`src/rtl/booth_adder_subtractor.sv`:
```
// Booth radix-2 add/subtract stage: A, A+M or A-M chosen by {Q0,Q-1}, with signed overflow.
// One-cycle registered latency, accepts an operation every cycle, no backpressure.
module booth_adder_subtractor (
  input  logic        clk,
  input  logic        rst,
  input  logic        in_valid,
  input  logic [31:0] A,
  input  logic [31:0] M,
  input  logic [1:0]  BoothOp,
  output logic [31:0] result,
  output logic        overflow,
  output logic        out_valid
);

  logic        is_add;
  logic        is_sub;
  logic [31:0] addend;
  logic [31:0] sum;
  logic        sum_ovf;

  logic [31:0] result_d, result_q;
  logic        overflow_d, overflow_q;
  logic        out_valid_q;

  // Subtraction reuses the single adder: A + ~M + 1.
  assign is_add = (BoothOp == 2'b01);
  assign is_sub = (BoothOp == 2'b10);
  assign addend = is_sub ? ~M : M;
  assign sum    = A + addend + {31'd0, is_sub};

  // With the inverted addend, the add rule also covers subtraction (incl. M = 0x80000000).
  assign sum_ovf = (A[31] == addend[31]) && (sum[31] != A[31]);

  always_comb begin
    result_d   = A;
    overflow_d = 1'b0;
    if (is_add || is_sub) begin
      result_d   = sum;
      overflow_d = sum_ovf;
    end
  end

  always_ff @(posedge clk or posedge rst) begin
    if (rst) begin
      result_q    <= 32'd0;
      overflow_q  <= 1'b0;
      out_valid_q <= 1'b0;
    end else begin
      out_valid_q <= in_valid;
      if (in_valid) begin
        result_q   <= result_d;
        overflow_q <= overflow_d;
      end
    end
  end

  assign result    = result_q;
  assign overflow  = overflow_q;
  assign out_valid = out_valid_q;

endmodule

```
`config.mk`:
```
export PLATFORM = asap7
export DESIGN_NAME = booth_adder_subtractor
export DESIGN_NICKNAME = d
export VERILOG_FILES = /design/src/rtl/booth_adder_subtractor.sv
export SDC_FILE = /design/constraint.sdc
export NUM_CORES = 1
export LEC_CHECK = 0
export BUFFER_PORTS_ARGS = -buffer_cell BUFx2_ASAP7_75t_R
export CORE_ASPECT_RATIO = 0.7
export CORE_MARGIN = 3
export CORE_UTILIZATION = 50
export CORNER = BC
export CTS_CLUSTER_DIAMETER = 15
export DETAILED_ROUTE_END_ITERATION = 16
export GPL_TIMING_DRIVEN = 0
export PLACE_DENSITY = 0.71
export SYNTH_ARGS = -nofsm -noshare
export SYNTH_HDL_FRONTEND = slang
export SYNTH_SLANG_ARGS = --single-unit
```
`constraint.sdc`:
```
# times in ps, capacitances in fF
create_clock -name clk -period 690 [get_ports clk]
set_input_delay 69 -clock clk [delete_from_list [all_inputs] [get_ports clk]]
set_output_delay 69 -clock clk [all_outputs]
set_load 2 [all_outputs]
```
# Word level (Yosys, flattened, before mapping)
# Cells that the tools add are included.
[op_classes]
n_addsub = 2
eq_ne = 4
n_mux = 3
n_bitwise = 1
reduce_logical = 2
[op_table]
columns = ["operator", "count"]
rows = [
  ["32-bit 2-to-1 mux", 2],
  ["32-bit by 1-bit adder with 32-bit output", 1],
  ["32-bit adder", 1],
  ["32-bit NOT", 1],
  ["2-bit by 1-bit equality test with 1-bit output (second input constant)", 1],
  ["2-bit equality test (second input constant)", 1],
  ["1-bit equality test", 1],
  ["1-bit logical AND", 1],
  ["1-bit logical OR", 1],
  ["1-bit 2-to-1 mux", 1],
  ["1-bit != test", 1],
]
[totals]
register_bits = 34
inputBits = 69
output_inout_bits = 34

# Longest topological paths before layout
# Gate-level depths: netlist (run 1).
[logic_depth]
ltp_word = 7
mapped_depth = 15
ltp_nobuf = 11

# Worst setup path after synthesis (run 1)
# OpenSTA, ideal clock, no wires.
[synth_timing]
kind = "input port to flip-flop"
startpoint = "input BoothOp[1]"
endpoint = "register result_q[22], in the netlist result[22]"
t_arrival_ps = 387.7
setup_slack_ps = 287.6
stages = 14
n_path_buf = 4
cell_sequence = "BUFx3 > AND2x2 > BUFx3 > BUFx2 > BUFx2 > XNOR2x2 > FAx1 > NOR2x1 > OA211x2 > OR3x1 > AO21x1 > XOR2x2 > AND3x1 > OA31x2"
[synth_between]
elab_chain_len = 5
word_cells_on_any_way = 7
classes_between = "2 x add/sub; 2 x eq/ne; 2 x mux; 1 x reduce/logical"
[synth_lines]
columns = ["item", "line", "text"]
rows = [
  ["start: declaration", "9", "input logic [1:0] BoothOp,"],
  ["2-bit equality test", "27", "assign is_sub = (BoothOp == 2'b10);"],
  ["32-bit 2-to-1 mux", "28", "assign addend = is_sub ? ~M : M;"],
  ["32-bit adder", "29", "assign sum = A + addend + {31'd0, is_sub};"],
  ["32-bit by 1-bit adder with 32-bit output", "29", ""],
  ["32-bit 2-to-1 mux (*)", "37", "if (is_add || is_sub) begin"],
  ["end signal: assignment", "51", "result_q <= result_d;"],
  ["end: declaration", "21", "logic [31:0] result_d, result_q;"],
]
# Mark *: on every way between the ends. The rest lies on a longest branch, timed or not.
# A chain may end at the register's enable or synchronous reset.

# Final worst setup path (run 1)
[layout_timing]
startpoint = "input BoothOp[0]"
endpoint = "register result_q[22], in the netlist result[22]"
# Same word-level chain as after synthesis.

==> reports/qor.csv, run 1 <==
metric,value,unit
p_comb_frac,0.665,
ant_nets,0,
io-pin-count,103,
drv_cap,0,
ctsResizeCount,0,
track_usage,0.08130,
clkTransAtPathRegs,16,ps
grt_first_pass_wirelength,4.150,mm
remaining_drc_errors,0,
slew_violations,0,
drtIter0Drc,267,
synth_area_leaders,"XNOR2x2 14%, DFFASRHQNx1 13%, OA211x2 6.7%, AO21x1 6.6%, OA21x2 5.6%",
crit_fanout,10,
netlist.top_cell.by_area,XNOR2x2,
hold_start,in_valid,
vdd_drop_max,0.003359,V
worst_skew_pair.late_latency,41,ps
rows,42,
multi_input_area,76.46,um^2
max_freq,2.371,GHz
syn_inst,836,
dp_hpwl,2.373,mm
final_hold_viol_count,0,
ys_seq_area_frac,0.1314,
seq_area,12.89,um^2
io_buffers,82,
syn2layout_area_growth,11.14,%
fin_crit_sh,0.6111,
rsz0062_at_grt,no,
timing.rr.start,result[23],
relSlewSlack,0.3343,
crit_start,BoothOp[0],
startpoint_type,input pin,
chipHeight,17.72,um
cts.path.max_buffers,2,
cp.required,718,ps
grt_max_degree,35,
hold_class,in -> reg,
place_congestion,0.6207,
tightest_slew,213.0,ps
die_w,22.74,um
grt_pass1_vias,7043,
postCtsSetupRepairBufs,0,
wl_m2,1.188,mm
dr_total_vias,8533,
vias_per_cell,8.181,
whs,33.19,ps
drive_above_1_share,0.4776,
start_util,0.5183,
core,189.2,um^2
p_leak,66.03,nW
wl_m3,1.057,mm
cts.sinks,34,
ys_warn_count,1,
antenna_cells,0,
cts_tree,done,
syn_avg_cell_area,0.1173,um^2
ctsHoldBuffers,0,
switchingPower,0.1862,mW
dr.pass1.iters,5,
wl_per_cell,2.761,um
power_frac_seq,0.199,
syn-cell-area,98.07,um^2
status,completed,
cts-root-buf,BUFx4,
dieArea,402.8,um^2
end_kind,flip-flop,
yosysUniqueCellTypes,48,
wirelength,2.880,mm
yosys.area.top_type_share,0.1374,
wl_m4,540,um
arrival,450,ps
finalCriticalPeriod,421.7,ps
layout.nets,1028,
cts_inserted_buffers,5,
clockPowerShare,0.137,
setup_viol,0,
sw_frac_of_total,0.3991,
finClkSkew,0,ps
critical_path_class,in -> reg,
htreeDepth,2,
final.setup.tns,0,ps
nFillCells,1078,
overflow,0,
cellPowerDensity,4281,nW/um^2
synth_seq_cells,34,
cellInternalPower,0.2803,mW
## Yosys cell counts, drive strengths merged
library cell  number
INV               93
XNOR2             85
AO21              74
NAND2             60
BUF               58
OA211             56
OA21              54
OR3               40
AND2              38
AND3              35
DFFASRHQN         34
NOR2              25
AO22              21
OA31              19
OR2               19
XOR2              16
AO221             15
AOI21             13
OAI22             10
OAI21              9
AOI211             8
AND4               5
NAND3              5
AO211              4
AO31               4
AO32               4
AOI22              4
OA22               4
OR4                4
AND5               3
MAJ                3
NOR3               3
AOI221             2
OR5                2
AO222              1
AO33               1
FA                 1
OA221              1
OA222              1
OA33               1
TIEHI              1
## cells in the final DEF (no fill, tap or decap), types with 2 or more instances in the layout
cell,n
AND5x1,3
OAI22x1,10
OR3x1,38
AO21x1,74
BUFx4,5
AO211x2,4
AND4x1,5
OAI21x1,9
AOI21x1,13
AO32x1,4
AOI221x1,2
INVx2,2
BUFx3,11
BUFx6f,2
XOR2x2,16
AOI22x1,4
NAND3x1,5
OR4x1,4
AND2x2,38
AOI211x1,8
DFFASRHQNx1,34
OA22x2,4
NOR2x1,25
XNOR2x2,84
OR5x1,2
TIEHIx1,34
MAJx2,3
NAND2x1,60
OA21x2,54
AND3x1,35
OR2x2,19
BUFx2,126
BUFx12,2
NOR3x1,3
OA31x2,19
INVx1,91
AO221x1,15
AO31x2,4
OA211x2,56
AO22x1,21
## worst paths after layout
kind	to	slack [ps]	depth (start not counted)
min	out_valid	33	1
max	result[22]	268	16
max in group asynchronous	result[21]	578	2
max reg2reg	result[23]	593	3
min in group asynchronous	result[8]	78	2
min reg2reg	overflow	37	1
## registers in the layout (all words and copies together), names as in the netlist
name,cells
overflow,1
out_valid,1
result,32
## per-layer routing
metal / vias up / part of all wire / global-route usage
M4: 67 / 0.19 / 0.04011
M6: 0 / 0 / 0
M2: 4599 / 0.41 / 0.2227
M1: 3174 / - / -
M5: 0 / 0.033 / 0.01922
M7: - / 0 / 0
M3: 693 / 0.37 / 0.1194
## power by group through the flow
| stage | Sequential [mW] | Clock (mW) | Combinational [mW] |
|---|---|---|---|
| 2_1_floorplan | 0.0934 | 0 | 0.251 |
| 3_3_place_gp | 0.0944 | 0 | 0.308 |
| 3_5_place_dp | 0.0946 | 0 | 0.309 |
| 4_1_cts | 0.0929 | 0.0639 | 0.310 |
| 5_1_grt | 0.0936 | 0.0666 | 0.323 |
| 6_report | 0.0928 | 0.0637 | 0.310 |
## metrics by stage
| step | setup WS [ps] | area, um^2 | instances | utilization | power (mW) |
|---|---|---|---|---|---|
| 6_report | 268.3 | 109.0 | 1043 | 0.5760 | 0.4666 |
| 5_1_grt | 260.5 | 109.0 | 1043 | 0.5760 | 0.4828 |
| 4_1_cts | 276.4 | 109.0 | 1043 | 0.5760 | 0.4664 |
| 3_5_place_dp | 233.4 | 107.9 | 1035 | 0.5704 | 0.4038 |
| 3_3_place_gp | 233.3 | 107.9 | 1035 | 0.5704 | 0.4020 |
| 2_1_floorplan | 287.6 | 99.51 | 869 | - | 0.3445 |
## cell type report
type                    count  area share
clock inverters             1   0.0006689
multi-input cells         650      0.7015
well taps                  84     0.02247
plain buffers              58     0.04201
clock buffers               7    0.008963
inverters                  93     0.03759
flip-flops and latches     34      0.1183
tie cells                  34     0.01365
repair buffers             82     0.05485
## logic make-up after synthesis
logic type                 share of synthesized area
buffers and inverters                        0.08846
DFF                                           0.1314
AOI/OAI and AO/OA                             0.3857
xor gates and xnor gates                      0.1653
adders and majority gates                   0.006096
and+or+nand+nor                               0.2226
other                                      0.0004460
## worst max-delay path: stages
cell and delay [ps]:
BUFx2 13, INVx2 11, NAND2x1 21, BUFx3 27, BUFx3 25, BUFx3 27
BUFx2 36, OAI21x1 14, FAx1 32, NOR2x1 16, OA211x2 27, OR3x1 26
AO21x1 23, XOR2x2 29, AND3x1 19, OA31x2 20
No activity file was read; power rests on OpenSTA's default activity.
==> run 2: changes to the inputs <==
--- a/config.mk
+++ b/config.mk
@@ -13,7 +13,7 @@
 export CTS_CLUSTER_DIAMETER = 15
 export DETAILED_ROUTE_END_ITERATION = 16
 export GPL_TIMING_DRIVEN = 0
-export PLACE_DENSITY = 0.71
+export PLACE_DENSITY = 0.74
 export SYNTH_ARGS = -nofsm -noshare
 export SYNTH_HDL_FRONTEND = slang
 export SYNTH_SLANG_ARGS = --single-unit
==> constraint.sdc (replaced) <==
# times in ps, capacitances in fF
create_clock -name clk -period 340 [get_ports clk]
set_input_delay 34 -clock clk [delete_from_list [all_inputs] [get_ports clk]]
set_output_delay 34 -clock clk [all_outputs]
set_load 2 [all_outputs]
==> run 2 against run 1 <==
Against the previous run:
- critical path depth shrank 1
- sequential cell count unchanged
- register-to-register slack got worse by 350 ps
==> reports/qor.csv, run 2 (synthesis gave the netlist of run 1 again) <==
metric,value,unit,change
grt_first_pass_wirelength,4.119,mm,was 4.150 mm
crit_chain,BUFx2 > INVx2 > NAND2x2 > BUFx6f > BUFx4f > BUFx6f > OAI21x1 > FAx1 > OA211x2 > NOR2x1 > AO211x2 > AO31x2 > XNOR2x2 > NAND2x1 > AND3x1,,was BUFx2 > INVx2 > NAND2x1 > BUFx3 > BUFx3 > BUFx3 > BUFx2 > OAI21x1 > FAx1 > NOR2x1 > OA211x2 > OR3x1 > AO21x1 > XOR2x2 > AND3x1 > OA31x2
fin_crit_sh,0.9850,,
dp_hpwl,2.374,mm,was 2.373 mm
start_util,0.5183,,unchanged
overflow,0,,unchanged
layout.nets,1030,,was 1028
slowest_delay,33,ps,was 36 ps
cellPowerDensity,8626,nW/um^2,was 4281 nW/um^2
p_leak,66.59,nW,was 66.03 nW
crit_fanout,19,,was 10
drive_above_1_share,0.4807,,was 0.4776
crit_top_cell,BUFx6f,,was BUFx3
whs,9.755,ps,was 33.19 ps
cp.required,367,ps,was 718 ps
die_w,22.74,um,unchanged
drv_cap,0,,unchanged
dpl-instance-area,108.4,um^2,was 107.9 um^2
wl_m3,1.061,mm,was 1.057 mm
end_kind,flip-flop,,unchanged
clkTransAtPathRegs,16,ps,about the same
cp_slowest_cell,OA211x2,,was BUFx2
track_usage,0.08068,,was 0.08130
dr_total_vias,8559,,was 8533
syn2layout_area_growth,11.66,%,was 11.14%
wl_m2,1.186,mm,was 1.188 mm
io-pin-count,103,,unchanged
finalCriticalPeriod,334.9,ps,
cts-root-buf,BUFx4,,unchanged
hold_start,in_valid,,unchanged
setup_viol,0,,unchanged
hold_class,in -> reg,,unchanged
critPathTopFamily,compound AO/OA/AOI/OAI gates,,was buffers and inverters
tightest_slew,209.5,ps,was 213.0 ps
core,189.2,um^2,unchanged
vdd_drop_max,0.005965,V,was 0.003359 V
crit_start,BoothOp[0],,unchanged
antenna_cells,0,,unchanged
wl_m4,530,um,was 540 um
chipHeight,17.72,um,unchanged
cts.path.max_buffers,2,,unchanged
critical_path_class,in -> reg,,unchanged
remaining_drc_errors,0,,unchanged
dieArea,402.8,um^2,unchanged
arrival,362,ps,was 450 ps
final.setup.tns,0,ps,unchanged
vias_per_cell,8.190,,was 8.181
dr.pass1.iters,4,,was 5
io_buffers,82,,unchanged
ant_nets,0,,unchanged
wl_per_cell,2.747,um,was 2.761 um
largest_reg_flops,32,,unchanged
startpoint_type,input pin,,unchanged
cts_tree,done,,unchanged
layout_common_cells,"125 x BUFx2, 91 x INVx1, 84 x XNOR2x2, 73 x AO21x1, 59 x NAND2x1",,"was 126 x BUFx2, 91 x INVx1, 84 x XNOR2x2, 74 x AO21x1, 60 x NAND2x1"
rows,42,,unchanged
finClkSkew,0,ps,unchanged
grt_pass1_vias,7047,,was 7043
cts_inserted_buffers,5,,unchanged
worst_skew_pair.late_latency,40,ps,was 41 ps
timing.rr.start,result[25],,was result[23]
max_freq,2.986,GHz,
slew_violations,0,,unchanged
relSlewSlack,0.3454,,was 0.3343
final_area,109.5,um^2,was 109.0 um^2
place_congestion,0.6108,,was 0.6207
drtIter0Drc,223,,was 267
rsz0062_at_grt,no,,unchanged
final_hold_viol_count,0,,unchanged
mostFrequentLayoutCell,BUFx2,,unchanged
grt_max_degree,35,,unchanged
status,completed,,unchanged
htreeDepth,2,,unchanged
cts.sinks,34,,unchanged
path_buf_inv,5,,was 6
wirelength,2.871,mm,was 2.880 mm
## run 2: cell types whose count changed in the layout (fill, tap and decap cells not counted), sizes merged
cell / delta
INV: -1
BUF: +3
## run 2: cell type report
cell class	count	area [um^2]
Buffer	57	4.826
Sequential cell	34	12.89
Inverter	93	4.097
Fill cell	1105	79.72
Multi-Input combinational cell	650	76.53
Tap cell	84	2.449
Clock buffer	8	0.9914
Tie cell	34	1.487
Timing Repair Buffer	85	6.226
## run 2: final timing paths
path                              end  slack [ps]  cells past startpoint
setup / recovery           result[16]           5                     15
hold / removal              out_valid          10                      2
setup reg to reg           result[25]         242                      3
hold reg to reg              overflow          39                      1
max in group asynchronous  result[18]         262                      2
min in group asynchronous   result[6]          41                      2
## run 2: per-layer routing
metal / part of all wire / GRT usage / vias to the layer above
M1: - / - / 3176
M2: 0.41 / 0.2132 / 4589
M3: 0.37 / 0.1220 / 719
M4: 0.18 / 0.04427 / 75
M5: 0.032 / 0.01873 / 0
M6: 0 / 0 / 0
M7: 0 / 0 / -
## run 2: power by group
part	total, mW	internal, mW	switching, mW	leakage [nW]
Sequential	0.189	0.173	0.0157	4.12
Combinational	0.633	0.323	0.311	61.7
Clock	0.122	0.0717	0.0505	0.805
## run 2: per-stage QoR
stage | std cells | power, mW | utilization | worst slack [ps]
finish | 1045 | 0.9445 | 0.5787 | 5.098
global route | 1045 | 0.9765 | 0.5787 | 1.868
CTS | 1044 | 0.9420 | 0.5781 | 7.741
detailed placement | 1035 | 0.8217 | 0.5727 | -43.63
global placement | 1035 | 0.8169 | 0.5727 | -42.36
floorplan | 869 | 0.7013 | - | 1.038
## run 2: timing repair
action,in CTS,in global routing
setup buffers,1,1
hold buffers,1,0
endpoints found under the setup margin,1,1
endpoints found under the hold margin,1,0
pin swaps,1,1
gates resized for setup,0,1
